===== src/rtl/seq_pkg.sv =====
// Shared definitions for the execute-stage instruction sequencer: state encoding,
// special opcodes and instruction word field positions.
package seq_pkg;

  typedef enum logic [2:0] {
    StIdle,
    StFetch,
    StWaitMem,
    StIssue,
    StExec,
    StIrq,
    StHalt,
    StFault
  } seq_state_e;

  localparam logic [4:0] OP_HALT = 5'b11111;
  localparam logic [4:0] OP_RETI = 5'b11110;

  localparam int unsigned INSTR_MSB = 15;
  localparam int unsigned INSTR_LSB = 11;
  localparam int unsigned MODE_MSB  = 10;
  localparam int unsigned MODE_LSB  = 8;
  localparam int unsigned DATA_MSB  = 7;
  localparam int unsigned DATA_LSB  = 0;

  typedef struct packed {
    logic [4:0] instr;
    logic [2:0] mode;
    logic [7:0] data;
  } instr_t;

  function automatic instr_t decode_word(input logic [15:0] word);
    instr_t fields;
    fields.instr = word[INSTR_MSB:INSTR_LSB];
    fields.mode  = word[MODE_MSB:MODE_LSB];
    fields.data  = word[DATA_MSB:DATA_LSB];
    return fields;
  endfunction

endpackage


===== src/rtl/seq_watchdog.sv =====
// Stall watchdog: counts enabled cycles since the last clear and flags the cycle in
// which the count would reach the limit.
module seq_watchdog #(
  parameter int unsigned Limit = 15
) (
  input  logic clk_i,
  input  logic rst_i,
  input  logic clear_i,
  input  logic enable_i,
  output logic expired_o
);

  localparam logic [7:0] LastCnt = 8'(Limit - 1);

  logic [7:0] cnt_q, cnt_d;

  always_comb begin
    cnt_d = cnt_q;
    if (clear_i) begin
      cnt_d = '0;
    end else if (enable_i) begin
      cnt_d = cnt_q + 8'd1;
    end
  end

  always_ff @(posedge clk_i or posedge rst_i) begin
    if (rst_i) begin
      cnt_q <= '0;
    end else begin
      cnt_q <= cnt_d;
    end
  end

  // Counting the current stalled cycle, so the limit is hit one count early.
  assign expired_o = enable_i && (cnt_q == LastCnt);

endmodule


===== src/rtl/stage_sequencer.sv =====
// Execute-stage instruction sequencer: fetch, stage, launch and retire instructions,
// with one non-nesting interrupt level, HALT/RETI handling and a stall watchdog.
module stage_sequencer
  import seq_pkg::*;
#(
  parameter logic [7:0]  RESET_PC    = 8'h00,
  parameter int unsigned STALL_LIMIT = 15
) (
  input  logic        clk,
  input  logic        reset,
  input  logic        run,
  input  logic        irq,
  input  logic [7:0]  InteruptAdrReg,
  output logic [7:0]  imem_addr,
  output logic        imem_rd,
  input  logic [15:0] imem_rdata,
  input  logic        imem_valid,
  output logic [4:0]  StageRegInstr_out,
  output logic [2:0]  StageRegAddrMode_out,
  output logic [7:0]  StageRegData_out,
  output logic [7:0]  StageRegPCtr_out,
  output logic        stage_start,
  input  logic        StageComplete,
  input  logic [7:0]  NextPctr,
  output logic        irq_ack,
  output logic        in_isr,
  output logic        halted,
  output logic        fault
);

  seq_state_e state_q, state_d;
  logic [7:0] pc_q, pc_d;
  logic [7:0] saved_pc_q, saved_pc_d;
  logic       in_isr_q, in_isr_d;
  instr_t     stage_q, stage_d;
  logic [7:0] pctr_q, pctr_d;

  instr_t word;
  logic   wd_clear, wd_en, wd_expired;

  assign word = decode_word(imem_rdata);

  // Instruction-boundary decision; isr_active is passed in so RETI can use its cleared value.
  function automatic seq_state_e boundary(input logic irq_req, input logic run_req,
                                          input logic isr_active);
    if (irq_req && !isr_active) begin
      return StIrq;
    end else if (!run_req) begin
      return StIdle;
    end
    return StFetch;
  endfunction

  assign wd_clear = (state_q == StIssue);
  assign wd_en    = (state_q == StExec) && !StageComplete;

  seq_watchdog #(
    .Limit (STALL_LIMIT)
  ) u_watchdog (
    .clk_i     (clk),
    .rst_i     (reset),
    .clear_i   (wd_clear),
    .enable_i  (wd_en),
    .expired_o (wd_expired)
  );

  always_comb begin
    state_d    = state_q;
    pc_d       = pc_q;
    saved_pc_d = saved_pc_q;
    in_isr_d   = in_isr_q;
    stage_d    = stage_q;
    pctr_d     = pctr_q;

    unique case (state_q)
      StIdle: begin
        if (run) state_d = StFetch;
      end
      StFetch: state_d = StWaitMem;
      StWaitMem: begin
        if (imem_valid) begin
          stage_d = word;
          pctr_d  = pc_q;
          if (word.instr == OP_HALT) begin
            pc_d    = pc_q + 8'd1;
            state_d = StHalt;
          end else if (word.instr == OP_RETI) begin
            pc_d     = saved_pc_q;
            in_isr_d = 1'b0;
            state_d  = boundary(irq, run, 1'b0);
          end else begin
            state_d = StIssue;
          end
        end
      end
      StIssue: state_d = StExec;
      StExec: begin
        if (StageComplete) begin
          pc_d    = NextPctr;
          state_d = boundary(irq, run, in_isr_q);
        end else if (wd_expired) begin
          state_d = StFault;
        end
      end
      StIrq: begin
        saved_pc_d = pc_q;
        pc_d       = InteruptAdrReg;
        in_isr_d   = 1'b1;
        state_d    = StFetch;
      end
      StHalt: begin
        if (irq && !in_isr_q) state_d = StIrq;
      end
      StFault: state_d = StFault;
      default: state_d = StIdle;
    endcase
  end

  always_ff @(posedge clk or posedge reset) begin
    if (reset) begin
      state_q    <= StIdle;
      pc_q       <= RESET_PC;
      saved_pc_q <= '0;
      in_isr_q   <= 1'b0;
      stage_q    <= '0;
      pctr_q     <= '0;
    end else begin
      state_q    <= state_d;
      pc_q       <= pc_d;
      saved_pc_q <= saved_pc_d;
      in_isr_q   <= in_isr_d;
      stage_q    <= stage_d;
      pctr_q     <= pctr_d;
    end
  end

  assign imem_addr            = pc_q;
  assign imem_rd              = (state_q == StFetch);
  assign stage_start          = (state_q == StIssue);
  assign irq_ack              = (state_q == StIrq);
  assign halted               = (state_q == StHalt);
  assign fault                = (state_q == StFault);
  assign in_isr               = in_isr_q;
  assign StageRegInstr_out    = stage_q.instr;
  assign StageRegAddrMode_out = stage_q.mode;
  assign StageRegData_out     = stage_q.data;
  assign StageRegPCtr_out     = pctr_q;

endmodule


===== config.mk =====
export PLATFORM = ihp-sg13g2
export DESIGN_NAME = stage_sequencer
export DESIGN_NICKNAME = d
export VERILOG_FILES = /design/src/rtl/seq_pkg.sv /design/src/rtl/seq_watchdog.sv /design/src/rtl/stage_sequencer.sv
export SDC_FILE = /design/constraint.sdc
export NUM_CORES = 1
export LEC_CHECK = 0
export ABC_AREA = 1
export BUFFER_PORTS_ARGS = -buffer_cell sg13g2_buf_2
export CORE_MARGIN = 30
export CORE_UTILIZATION = 57
export CTS_CLUSTER_SIZE = 7
export DETAILED_ROUTE_END_ITERATION = 7
export PLACE_DENSITY_LB_ADDON = 0.05
export SKIP_CTS_REPAIR_TIMING = 1
export SLEW_MARGIN = 10
export SYNTH_ARGS = -nofsm -noshare
export SYNTH_HDL_FRONTEND = slang
export SYNTH_SLANG_ARGS = --single-unit

===== constraint.sdc =====
create_clock -name clk -period 3.6 [get_ports clk]
set_input_delay 0.18 -clock clk [delete_from_list [all_inputs] [get_ports clk]]
set_output_delay 0.18 -clock clk [all_outputs]
set_load 0.005 [all_outputs]

# Word level (Yosys, flattened, before mapping)
# Cells that the tools add are included.
dict set report totals {
  rom_bits 0
  in_bits 38
  latch_bits 0
  ff_bits 52
  ramBits 0
  mem_count 0
  output_inout_bits 38
}
dict set report op_classes {
  n_div 0
  shifts 0
  order_cmp 0
  n_addsub 2
  n_bitwise 0
  reduce_logical 13
  muxes 33
  n_eq_ne 18
  n_mul 0
}
# op n
set op_table {}
lappend op_table {{8-bit two-way mux} 6}
lappend op_table {{3-bit two-way mux} 12}
lappend op_table {{3-bit one-hot mux with 8 select lines} 1}
lappend op_table {{8-bit one-hot mux with 3 select lines} 1}
lappend op_table {{8-bit by 1-bit adder with 8-bit output (second input constant)} 2}
lappend op_table {{3-bit == test (second input constant)} 4}
lappend op_table {{1-bit two-way mux} 12}
lappend op_table {{4-bit AND reduction} 3}
lappend op_table {{5-bit == test (second input constant)} 2}
lappend op_table {{2-bit inequality test (second input constant)} 5}
lappend op_table {{8-bit by 4-bit == test with 1-bit output (second input constant)} 1}
lappend op_table {{3-bit by 2-bit == test with 1-bit output (second input constant)} 2}
lappend op_table {{2-bit nonzero test} 2}
lappend op_table {{3-bit by 1-bit == test with 1-bit output (second input constant)} 1}
lappend op_table {{1-bit logical AND} 3}
lappend op_table {{3-bit zero test} 1}
lappend op_table {{3-bit by 2-bit inequality test with 1-bit output (second input constant)} 1}
lappend op_table {{3-bit inequality test (second input constant)} 1}
lappend op_table {{3-bit nonzero test} 1}
lappend op_table {{1-bit zero test} 2}
lappend op_table {{2-bit by 1-bit inequality test with 1-bit output (second input constant)} 1}
lappend op_table {{1-bit one-hot mux with 2 select lines} 1}
lappend op_table {{2-bit AND reduction} 1}

# Logic depth before layout (Yosys ltp)
# Gate-level depths: netlist of the first run.
dict set report depth {
  word_depth 11
  depth_mapped 11
}

# Modules after synthesis
# Synthesis of the first run repeated with hierarchy kept, for this count alone.
dict set report unflattened {
  hier_cells 277
  area_unflattened_um2 4649.7
}
# mod area_per_inst_um2 seq_area_each_um2 cells_per_inst instances
set by_module_without_submodules {}
lappend by_module_without_submodules {stage_sequencer 3914.9 2155.5 231 1}
lappend by_module_without_submodules {seq_watchdog 734.8 391.9 46 1}

# Least setup slack after synthesis of the first run
# OpenSTA, ideal clock, no wires.
dict set report synth_path {
  path_kind {reg-to-reg}
  start {register state_q[1]}
  end {register pc_q[2], in the netlist imem_addr[2]}
  slack_ns 2.456
  required_time_ns 3.473
  setup_time_ns 0.127
  n_path_buf 2
  stages_incl_launch_ff 12
  synth_period_minus_slack_ns 1.144
  arrival_time_ns 1.017
  path_cell_list {dfrbpq_1 -> inv_8 -> nor3_2 -> inv_2 -> nor2_2 -> buf_4 -> inv_2 -> nand2_1 -> nand2_2 -> buf_8 -> nor2b_1 -> a22oi_1}
}
dict set report synth_between {
  elab_chain_cells 3
  word_cells_on_any_way 9
}
# item line
set synth_lines {}
lappend synth_lines {{from (decl)} stage_sequencer.sv:31} ;# seq_state_e state_q, state_d;
lappend synth_lines {{from (signal assigned)} stage_sequencer.sv:121} ;# state_q <= StIdle;
lappend synth_lines {{from (signal assigned)} stage_sequencer.sv:128} ;# state_q <= state_d;
lappend synth_lines {{3-bit by 2-bit == test with 1-bit output / 3-bit == test (equally long branches)} stage_sequencer.sv:75} ;# unique case (state_q)
lappend synth_lines {{3-bit inequality test (no source line) (tied with other cells)} n/a}
lappend synth_lines {{4-bit AND reduction (no source line)} n/a}
lappend synth_lines {{to (signal assigned)} stage_sequencer.sv:129} ;# pc_q <= pc_d;
lappend synth_lines {{to (decl)} stage_sequencer.sv:32} ;# logic [7:0] pc_q, pc_d;
# Several ways; a longest one is shown, not always the timed one.
# A chain may end at the register's enable or synchronous reset.

# Worst setup path in the final report of the first run
dict set report layout_path {
  start {register state_q[2]}
  end {output port irq_ack}
}
dict set report layout_between {
  elab_chain_cells 1
}
# item line
set layout_lines {}
lappend layout_lines {{3-bit == test} stage_sequencer.sv:140} ;# assign irq_ack = (state_q == StIrq);
lappend layout_lines {{to (decl)} stage_sequencer.sv:25} ;# output logic irq_ack,
# Every way passes these cells.

==> results of run 1 <==
-- power groups by stage --
stage	Clock, W	Combinational (W)	Sequential (W)
6_report	0.000218	0.000601	0.00121
5_1_grt	0.000239	0.000675	0.00123
4_1_cts	0.000223	0.000613	0.00121
3_5_place_dp	0	0.000609	0.00122
3_3_place_gp	0	0.000593	0.00121
2_1_floorplan	0	0.000351	0.00120
-- cell type report --
| cell class | instances | area [µm²] |
|---|---|---|
| sequential | 52 | 2547 |
| fill | 384 | 2277 |
| multi-input combinational | 181 | 1767 |
| timing repair buffer | 92 | 803.8 |
| inverter | 34 | 214.1 |
| clock buffer | 9 | 130.6 |
| clock inverter | 4 | 21.77 |
-- sequential cells by signal, summed over array words and instances, names as in the netlist --
register / flops
state_q: 3
StageRegData_out: 8
in_isr: 1
StageRegAddrMode_out: 3
StageRegInstr_out: 5
saved_pc_q: 8
imem_addr: 8
u_watchdog.cnt_q: 8
StageRegPCtr_out: 8
-- routing by layer --
metal | track usage | vias up | wire [µm]
Metal1 | - | 1159 | -
Metal2 | 0.1343 | 989 | 4779
Metal3 | 0.1097 | 29 | 5049
Metal4 | 0 | 0 | 127
Metal5 | 0 | - | 0
-- metrics by stage --
stage               total power (W)  utilization
global placement           0.001808       0.6870
CTS                        0.002049       0.7066
global route               0.002144       0.7066
floorplan                  0.001555            -
detailed placement         0.001832       0.6870
finish                     0.002030       0.7066
-- cell families (layout without fill, tap and decap cells) --
logic type,Yosys count,after routing
AO/OA/AOI/OAI,72,72
AND/OR/NAND/NOR,94,94
buffers and inverters,41,139
multiplexers,12,12
XOR/XNOR,3,3
flip-flops,52,52
-- worst reg2reg max path, stage by stage (launching register included) --
cell	delay, ns
dfrbpq_1	0.26
nand3_1	0.22
nor3_1	0.38
nand3_1	0.18
nand2_1	0.07
nand3_1	0.08
nand2_1	0.05
a21oi_1	0.06
-- worst max-delay path by stage --
stage,from,end,slack [ns]
2_1_floorplan,reset,StageRegAddrMode_out[0],2.30
3_3_place_gp,state_q[1],imem_addr[3],2.27
3_5_place_dp,state_q[1],imem_addr[1],2.23
4_1_cts,state_q[2],irq_ack,2.15
5_1_grt,state_q[2],irq_ack,2.00
6_report,state_q[2],irq_ack,2.16
-- placed cells by master (no fill, tap or decap), types with 6 or more instances in the layout --
cell       n
buf_4      9
inv_2      6
nor3_1     9
o21ai_1   24
inv_1     30
dfrbpq_1  52
nand2_1   19
buf_1     17
mux2_1    12
nor2b_1    8
nor2_2     6
buf_2     75
nor2_1    30
a21oi_1   31
a22oi_1   16
==> flow_metrics.env, run 1 <==
export IMPL_p_leak_nw=172.6
export IMPL_grt_max_degree=9
export IMPL_yosysUniqueCellTypes=28
export IMPL_initial_core_util=0.5937
export IMPL_fin_cells=372
export IMPL_clock_sinks=52
export IMPL_synth_yosys_seq_area_share=0.5528
export IMPL_port_buffers=75
export IMPL_critPathCaptureType="output pin"
export IMPL_switching_share=0.2695
export IMPL_cp_num_buf_inv=4
export IMPL_fp_coreArea_um2=7762
export IMPL_hp_start="imem_rdata[14]"
export IMPL_vias=2177
export IMPL_tightest_slew_ns=0.3962
export IMPL_dp_cells=359
export IMPL_worstHoldEndpoint="StageRegInstr_out[3]"
export IMPL_fin_ws_ns=2.156
export IMPL_min_period_ns=1.444
export IMPL_relSlewSlack=0.8420
export IMPL_power_frac_comb=0.296
export IMPL_max_clock_freq_mhz=692.7
export IMPL_rr_endpoint="imem_addr[7]"
export IMPL_synth_main_ff_cell="dfrbpq_1"
export IMPL_n_antenna_cell=0
export IMPL_required_ns=3.42
export IMPL_clk_latency_ns=0.23
export IMPL_postPlaceCellArea_um2=5333
export IMPL_synthTopCellsByCount="52 x dfrbpq_1, 31 x a21oi_1, 30 x nor2_1, 26 x inv_1, 24 x o21ai_1"
export IMPL_rr_startpoint="imem_addr[0]"
export IMPL_synth_compound_area_frac=0.1487
export IMPL_place_gp_congestion=0.5510
export IMPL_avgSynthCellArea_um2=16.82
export IMPL_syn_cell_area_um2=4609
export IMPL_max_stage_delay_ns=0.24
export IMPL_antenna_found_initial=0
export IMPL_critical_path_slowest_cell="dfrbpq_1"
export IMPL_muxShareOfSynthArea=0.04725
export IMPL_critPathMaxFanout=8
export IMPL_pwr_share_seq=0.597
export IMPL_die_h_um=149.9
export IMPL_period_share=0.4010
export IMPL_cts_root_buf="buf_4"
export IMPL_dp_slack_ns=2.234
export IMPL_power_switching_w=0.0005470
export IMPL_grt_pass1_wl_um=14980
export IMPL_rows=23
export IMPL_nets=408
export IMPL_ios=76
export IMPL_crit_family="buffers and inverters"
export IMPL_p_int_w=0.001483
export IMPL_setup_viol=0
export IMPL_cp_cell_sequence="inv_2 -> nor2_2 -> inv_2 -> nor2_2 -> buf_1 -> buf_2"
export IMPL_ys_seq_elements=52
export IMPL_peakVddDrop_uv=3137
export IMPL_status="complete, no violations"
export IMPL_drt_first_pass_iters=4
export IMPL_fp_dieArea_um2=22470
export IMPL_tns_ns=0
export IMPL_synthXorXnorAreaFrac=0.009450
export IMPL_drv_slew=0
export IMPL_synth_top_area_cell="dfrbpq_1"
export IMPL_vias_per_cell=5.852
export IMPL_netlist_instances=274
export IMPL_drt_iter0_markers=129
export IMPL_clk_pin_slew_ns=0.05
export IMPL_fin_worst_hold_slack_ns=0.1246
export IMPL_numCtsBuffers=9
export IMPL_layout_drive_gt1_share=0.2849
export IMPL_grt_pass1_vias=2328
export IMPL_tap_cells=0
export IMPL_wl_per_cell_um=26.77
export IMPL_rr_worst_depth=7
export IMPL_cp_start_kind="flip-flop"
export IMPL_worstHoldPathType="in -> reg"
export IMPL_synth_comb_area_leader="simple AND/OR/NAND/NOR gates"
export IMPL_synth_top_area_share=0.5528
export IMPL_hpwl_um=8292
export IMPL_ys_top_cells_by_area="dfrbpq_1 55%, a21oi_1 6.1%, nor2_1 4.7%"
export IMPL_yosysMostFrequentCell="dfrbpq_1"
export IMPL_overflow=0
export IMPL_skew_ns=0.005452
export IMPL_syn_nets=312
export IMPL_pwr_share_clk=0.107
export IMPL_final_antenna_net_count=0
export IMPL_drv_fanout=0
export IMPL_cellPowerDensity_nw_per_um2=370.1
export IMPL_remaining_drc_errors=0
export IMPL_gr_usage_all_layers=0.06046
export IMPL_synthSimpleGateAreaFrac=0.1780
export IMPL_wirelength_um=9957
export IMPL_fin_area_um2=5485
export IMPL_clock_path_buffers=2
export IMPL_rsz0062_at_grt="no"
export IMPL_h_tree_depth=3
export IMPL_critical_path_depth=6
export IMPL_final_hold_violation_count=0
export IMPL_ys_warn_count=1
export IMPL_area_delta_synth_final_pct=19.02
export IMPL_dieWidth_um=149.9
export IMPL_crit_type="reg -> out"
export IMPL_holdPathStages=3
export IMPL_reg2reg_setup_slack_ns=2.18
export IMPL_worstPathArrival_ns=1.26
export IMPL_cap_viol_max_count=0
export IMPL_cts_tree="built"
(Power assumes the default switching activity.)
==> run 2, diff against run 1 <==
--- a/config.mk
+++ b/config.mk
@@ -5,10 +5,10 @@
 export SDC_FILE = /design/constraint.sdc
 export NUM_CORES = 1
 export LEC_CHECK = 0
-export ABC_AREA = 1
+export ABC_AREA = 0
 export BUFFER_PORTS_ARGS = -buffer_cell sg13g2_buf_2
 export CORE_MARGIN = 30
-export CORE_UTILIZATION = 57
+export CORE_UTILIZATION = 53
 export CTS_CLUSTER_SIZE = 7
 export DETAILED_ROUTE_END_ITERATION = 7
 export PLACE_DENSITY_LB_ADDON = 0.05
==> constraint.sdc (replaced) <==
create_clock -name clk -period 1.5 [get_ports clk]
set_input_delay 0.075 -clock clk [delete_from_list [all_inputs] [get_ports clk]]
set_output_delay 0.075 -clock clk [all_outputs]
set_load 0.005 [all_outputs]
==> run 2 against run 1 <==
  * Synthesized cell count fell by 11%
  * Utilization fell by 4.3 points
  * Non-clock buffer count increased by 10
  * Critical path depth is the same
  * Clock skew down 0.0020 ns
  * Clock-buffer cell count unchanged
  * Routed wire length grew 2.8%
  * Cell area is 2.7% higher
  * Final cell count decreased by 6.7%
  * Die area rose by 5.6%
  * Flip-flop and latch count did not move
  * Largest cell class unchanged
==> flow_metrics.env, run 2 <==
export IMPL_status="complete, no violations"
export IMPL_drt_first_pass_iters=4
export IMPL_grt_pass1_wl_um=15290
export IMPL_ys_seq_elements=52
export IMPL_total_power_w=0.004940
export IMPL_synth_top_area_cell="dfrbpq_1"
export IMPL_fp_dieArea_um2=23740
export IMPL_initial_core_util=0.5524
export IMPL_syn_cell_area_um2=4690
export IMPL_required_ns=1.42
export IMPL_nets=383
export IMPL_synth_main_ff_cell="dfrbpq_1"
export IMPL_multi_input_area_um2=1998
export IMPL_clk_pin_slew_ns=0.05
export IMPL_clk_latency_ns=0.22
export IMPL_tightest_slew_ns=0.2981
export IMPL_drt_iter0_markers=116
export IMPL_avgSynthCellArea_um2=19.30
export IMPL_rsz0062_at_grt="no"
export IMPL_synth_yosys_seq_area_share=0.5431
export IMPL_remaining_drc_errors=0
export IMPL_max_clock_freq_mhz=757.1
export IMPL_p_leak_nw=206.9
export IMPL_clock_path_buffers=2
export IMPL_place_gp_congestion=0.5431
export IMPL_wl_metal2_um=5401
export IMPL_clock_sinks=52
export IMPL_h_tree_depth=3
export IMPL_gr_usage_all_layers=0.05833
export IMPL_synth_top_area_share=0.5431
export IMPL_vias_per_cell=6.017
export IMPL_setup_viol=0
export IMPL_seqCellArea_um2=2547
export IMPL_fillers=437
export IMPL_dieWidth_um=154.1
export IMPL_area_delta_synth_final_pct=20.08
export IMPL_relSlewSlack=0.8811
export IMPL_yosysMostFrequentCell="dfrbpq_1"
export IMPL_cap_viol_max_count=0
export IMPL_crit_type="reg -> out"
export IMPL_grt_max_degree=9
export IMPL_rows=24
export IMPL_critPathMaxFanout=8
export IMPL_layout_drive_gt1_share=0.2680
export IMPL_grt_pass1_vias=2233
export IMPL_n_antenna_cell=0
export IMPL_die_h_um=154.1
export IMPL_wirelength_um=10240
export IMPL_final_antenna_net_count=0
export IMPL_cp_start_kind="flip-flop"
export IMPL_syn_nets=281
export IMPL_hpwl_um=8305
export IMPL_skew_ns=0.003405
export IMPL_metal4_length_um=143
export IMPL_drv_slew=0
export IMPL_worstPathArrival_ns=1.25
export IMPL_wl_metal3_um=4669
export IMPL_cts_tree="built"
export IMPL_wl_per_cell_um=29.50
export IMPL_fin_area_um2=5632
export IMPL_peakVddDrop_uv=5846
export IMPL_ios=76
export IMPL_netlist_instances=243
export IMPL_final_cell_mix="80 x buf_2, 52 x dfrbpq_1, 34 x mux2_1"
export IMPL_period_share=0.8805
export IMPL_ys_top_cells_by_area="dfrbpq_1 54%, mux2_1 13%, o21ai_1 3.7%"
export IMPL_final_hold_violation_count=0
export IMPL_vias=2088
export IMPL_dr_max_layer_used="Metal5"
export IMPL_cellPowerDensity_nw_per_um2=877.1
export IMPL_antenna_found_initial=0
export IMPL_critPathCaptureType="output pin"
export IMPL_cts_root_buf="buf_4"
export IMPL_fin_worst_hold_slack_ns=0.04257
export IMPL_final_common_cell="buf_2"
export IMPL_fp_coreArea_um2=8491
export IMPL_min_period_ns=1.321
export IMPL_tap_cells=0
export IMPL_port_buffers=75
export IMPL_postPlaceCellArea_um2=5479
export IMPL_drv_fanout=0
export IMPL_worstHoldPathType="in -> reg"
export IMPL_ys_warn_count=1
export IMPL_yosysUniqueCellTypes=31
export IMPL_tns_ns=0
export IMPL_synthTopCellsByCount="52 x dfrbpq_1, 34 x mux2_1, 19 x o21ai_1, 18 x nand2_1, 15 x nand3_1"
export IMPL_numCtsBuffers=9
export IMPL_overflow=0
## run 2: cell count changes after synthesis, moves of 6 or more
cell,before,now
nor2_1,30,14
nand2b_1,3,9
mux2_1,12,34
nor2_2,6,0
a21oi_1,31,9
inv_1,26,9
inv_2,6,0
xor2_1,1,8
a22oi_1,16,3
nand3_1,4,15
## run 2: per-stage QoR
stage | worst slack [ns] | std cells | util
after floorplan | 0.3070 | 243 | -
after global placement | 0.3173 | 334 | 0.6453
after detailed placement | 0.2852 | 334 | 0.6453
after CTS | 0.1574 | 347 | 0.6632
after global routing | 0.07340 | 347 | 0.6632
final | 0.1792 | 347 | 0.6632
## run 2: layout make-up
class / instances / share of cell area
flip-flops and latches: 52 / 0.4523
inverters: 9 / 0.008698
clock buffers: 9 / 0.02320
clock inverters: 4 / 0.003866
multi-input cells: 171 / 0.3547
repair buffers: 102 / 0.1572
## run 2: worst paths after layout
path | cells past startpoint | slack [ns] | startpoint | to
setup / recovery | 6 | 0.18 | state_q[0] | irq_ack
hold / removal | 2 | 0.04 | imem_rdata[7] | StageRegData_out[7]
setup reg to reg | 6 | 0.24 | state_q[0] | imem_addr[0]
hold reg to reg | 2 | 0.29 | StageRegPCtr_out[0] | StageRegPCtr_out[0]
max in group asynchronous | 4 | 0.90 | reset | StageRegPCtr_out[6]
min in group asynchronous | 3 | 0.27 | reset | u_watchdog.cnt_q[5]
## run 2: where the power goes
| group | internal (W) | switching [W] | total (W) |
|---|---|---|---|
| Clock | 0.000229 | 0.000287 | 0.000517 |
| Combinational | 0.000810 | 0.000679 | 0.00149 |
| Sequential | 0.00265 | 0.000287 | 0.00293 |
## run 2: layer usage
metal | vias to the layer above | global-route usage
Metal3 | 36 | 0.09541
Metal1 | 1105 | -
Metal4 | 4 | 0
Metal5 | - | 0
Metal2 | 943 | 0.1432
## run 2: worst max-delay path, stage by stage (launching register included)
cell and delay [ns]:
dfrbpq_1 0.27, buf_1 0.19, buf_1 0.17, nand2_1 0.08, buf_1 0.17, inv_1 0.06
buf_2 0.08
## run 2: cells by family (layout without fill, tap and decap cells)
group / after synthesis / in the layout / synth area share
and+or+nand+nor: 84 / 84 / 0.1656
xor gates and xnor gates: 13 / 13 / 0.04023
muxes: 35 / 35 / 0.1358
buffers and inverters: 20 / 124 / 0.03095
DFF: 52 / 52 / 0.5431
AOI/OAI and AO/OA: 39 / 39 / 0.08431
==> run 3, diff against run 2 <==
--- a/config.mk
+++ b/config.mk
@@ -5,7 +5,7 @@
 export SDC_FILE = /design/constraint.sdc
 export NUM_CORES = 1
 export LEC_CHECK = 0
-export ABC_AREA = 0
+export ABC_AREA = 1
 export BUFFER_PORTS_ARGS = -buffer_cell sg13g2_buf_2
 export CORE_MARGIN = 30
 export CORE_UTILIZATION = 53
==> run 3 against run 2 <==
  * Routed wire length down 1.1%
  * Clock skew up 0.0024 ns
  * Utilization up 0.13 points
  * Combinational power about the same
  * Worst setup slack worse by 0.054 ns
  * First-iteration DRC count down 29%
  * Die area down 1.1%
  * Flip-flop and latch count unchanged
  * Via count up 4.9%
  * Sequential power down 1%
  * Non-clock buffer count unchanged
  * Critical path depth up 3
  * Critical path type is now reg -> reg
  * Largest power group unchanged
==> flow_metrics.env, run 3 (same netlist as run 1, synthesis figures left out) <==
export IMPL_setup_viol=0
export IMPL_vias_per_cell=5.736
export IMPL_final_antenna_net_count=0
export IMPL_tap_cells=0
export IMPL_drt_first_pass_iters=4
export IMPL_antenna_found_initial=0
export IMPL_die_h_um=153.3
export IMPL_rsz0062_at_grt="no"
export IMPL_rows=24
export IMPL_period_share=0.9167
export IMPL_wl_per_cell_um=26.51
export IMPL_n_antenna_cell=0
export IMPL_hpwl_um=8417
export IMPL_remaining_drc_errors=0
export IMPL_status="complete, no violations"
export IMPL_clk_pin_slew_ns=0.05
export IMPL_grt_pass1_vias=2316
export IMPL_dp_slack_ns=0.1478
export IMPL_reg2reg_setup_slack_ns=0.12
export IMPL_initial_core_util=0.5484
export IMPL_overflow=0
export IMPL_p_leak_nw=208.4
export IMPL_cap_viol_max_count=0
export IMPL_cts_tree="built"
export IMPL_fillers=426
export IMPL_port_buffers=75
export IMPL_final_cell_mix="81 x buf_2, 52 x dfrbpq_1, 31 x a21oi_1"
export IMPL_drv_fanout=0
export IMPL_numCtsBuffers=9
export IMPL_final_hold_violation_count=0
export IMPL_clock_path_buffers=2
export IMPL_worstHoldPathType="in -> reg"
export IMPL_required_ns=1.60
export IMPL_multi_input_area_um2=1767
export IMPL_tns_ns=0
export IMPL_clk_latency_ns=0.23
export IMPL_cts_root_buf="buf_4"
export IMPL_drv_slew=0
export IMPL_h_tree_depth=3
export IMPL_cp_start_kind="flip-flop"
export IMPL_vias=2191
export IMPL_min_period_ns=1.375
export IMPL_wirelength_um=10130
export IMPL_peakVddDrop_uv=8141
export IMPL_cellPowerDensity_nw_per_um2=875.4
export IMPL_place_gp_congestion=0.5435
export IMPL_critPathCaptureType="flip-flop"
export IMPL_dieWidth_um=153.3
export IMPL_grt_pass1_wl_um=14980
export IMPL_rr_worst_depth=9
export IMPL_skew_ns=0.005840
export IMPL_fp_coreArea_um2=8404
export IMPL_fp_dieArea_um2=23490
export IMPL_endpoint="StageRegPCtr_out[1]"
export IMPL_rr_endpoint="StageRegPCtr_out[1]"
export IMPL_area_delta_synth_final_pct=21.18
export IMPL_tightest_slew_ns=0.2888
export IMPL_drt_iter0_markers=82
export IMPL_crit_type="reg -> reg"
export IMPL_rr_startpoint="state_q[1]"
export IMPL_seqCellArea_um2=2547
export IMPL_final_common_cell="buf_2"
export IMPL_grt_max_degree=9
export IMPL_relSlewSlack=0.8848
export IMPL_worstPathArrival_ns=1.48
export IMPL_max_clock_freq_mhz=727.2
export IMPL_gr_usage_all_layers=0.05773
export IMPL_fin_ws_ns=0.1249
export IMPL_ios=76
export IMPL_cp_startpoint="state_q[1]"
export IMPL_critPathMaxFanout=8
export IMPL_nets=418
export IMPL_layout_drive_gt1_share=0.2958
export IMPL_clock_sinks=52
## run 3: changes by cell type in the layout (fill, tap and decap cells not counted), moves of 6 or more
cell	before	now
a21oi_1	9	31
nand3_1	15	4
inv_1	13	30
nor2_2	0	6
xor2_1	8	1
nor2_1	14	30
inv_2	0	6
mux2_1	34	12
nand2b_1	9	3
a22oi_1	3	16
## run 3: routing by layer
metal   up-vias  wire [µm]  GRT usage
Metal1     1187          -          -
Metal2      978       4769     0.1249
Metal3       26       5273     0.1074
Metal4        0         83          0
Metal5        -          0          0
## run 3: worst max-delay path, stage by stage, from the launching register on
cell	delay, ns
dfrbpq_1	0.29
inv_8	0.05
nor3_2	0.15
inv_2	0.07
nor2_2	0.13
buf_2	0.14
buf_2	0.12
buf_1	0.16
nor2_1	0.06
a21oi_1	0.08
## run 3: power by group
part / switching [W] / internal, W
Combinational: 0.000764 / 0.000710
Clock: 0.000293 / 0.000229
Sequential: 0.000241 / 0.00265
Total: 0.00130 / 0.00359
## run 3: metrics by stage
| stage | hold slack [ns] | instance area [µm²] | cells | util | power (W) |
|---|---|---|---|---|---|
| 2_1_floorplan | 0.1746 | 4609 | 274 | - | 0.003733 |
| 3_3_place_gp | 0.2510 | 5432 | 369 | 0.6464 | 0.004383 |
| 3_5_place_dp | 0.2558 | 5432 | 369 | 0.6464 | 0.004415 |
| 4_1_cts | 0.01198 | 5585 | 382 | 0.6645 | 0.004941 |
| 5_1_grt | 0.006599 | 5585 | 382 | 0.6645 | 0.005172 |
| 6_report | 0.02050 | 5585 | 382 | 0.6645 | 0.004889 |
## run 3: final cells by class
type,count,share of cell area
Multi-Input combinational cell,181,0.3164
Clock buffer,9,0.02339
Timing Repair Buffer,102,0.1618
Sequential cell,52,0.4561
Clock inverter,4,0.003899
Inverter,34,0.03834
## run 3: how the worst min path moves through the flow
stage	depth (start not counted)	startpoint	to
after floorplan	2	imem_rdata[12]	StageRegInstr_out[1]
after global placement	3	imem_rdata[13]	StageRegInstr_out[2]
after detailed placement	3	imem_rdata[14]	StageRegInstr_out[3]
after CTS	3	imem_rdata[14]	StageRegInstr_out[3]
after global routing	3	imem_rdata[12]	StageRegInstr_out[1]
final	3	imem_rdata[14]	StageRegInstr_out[3]
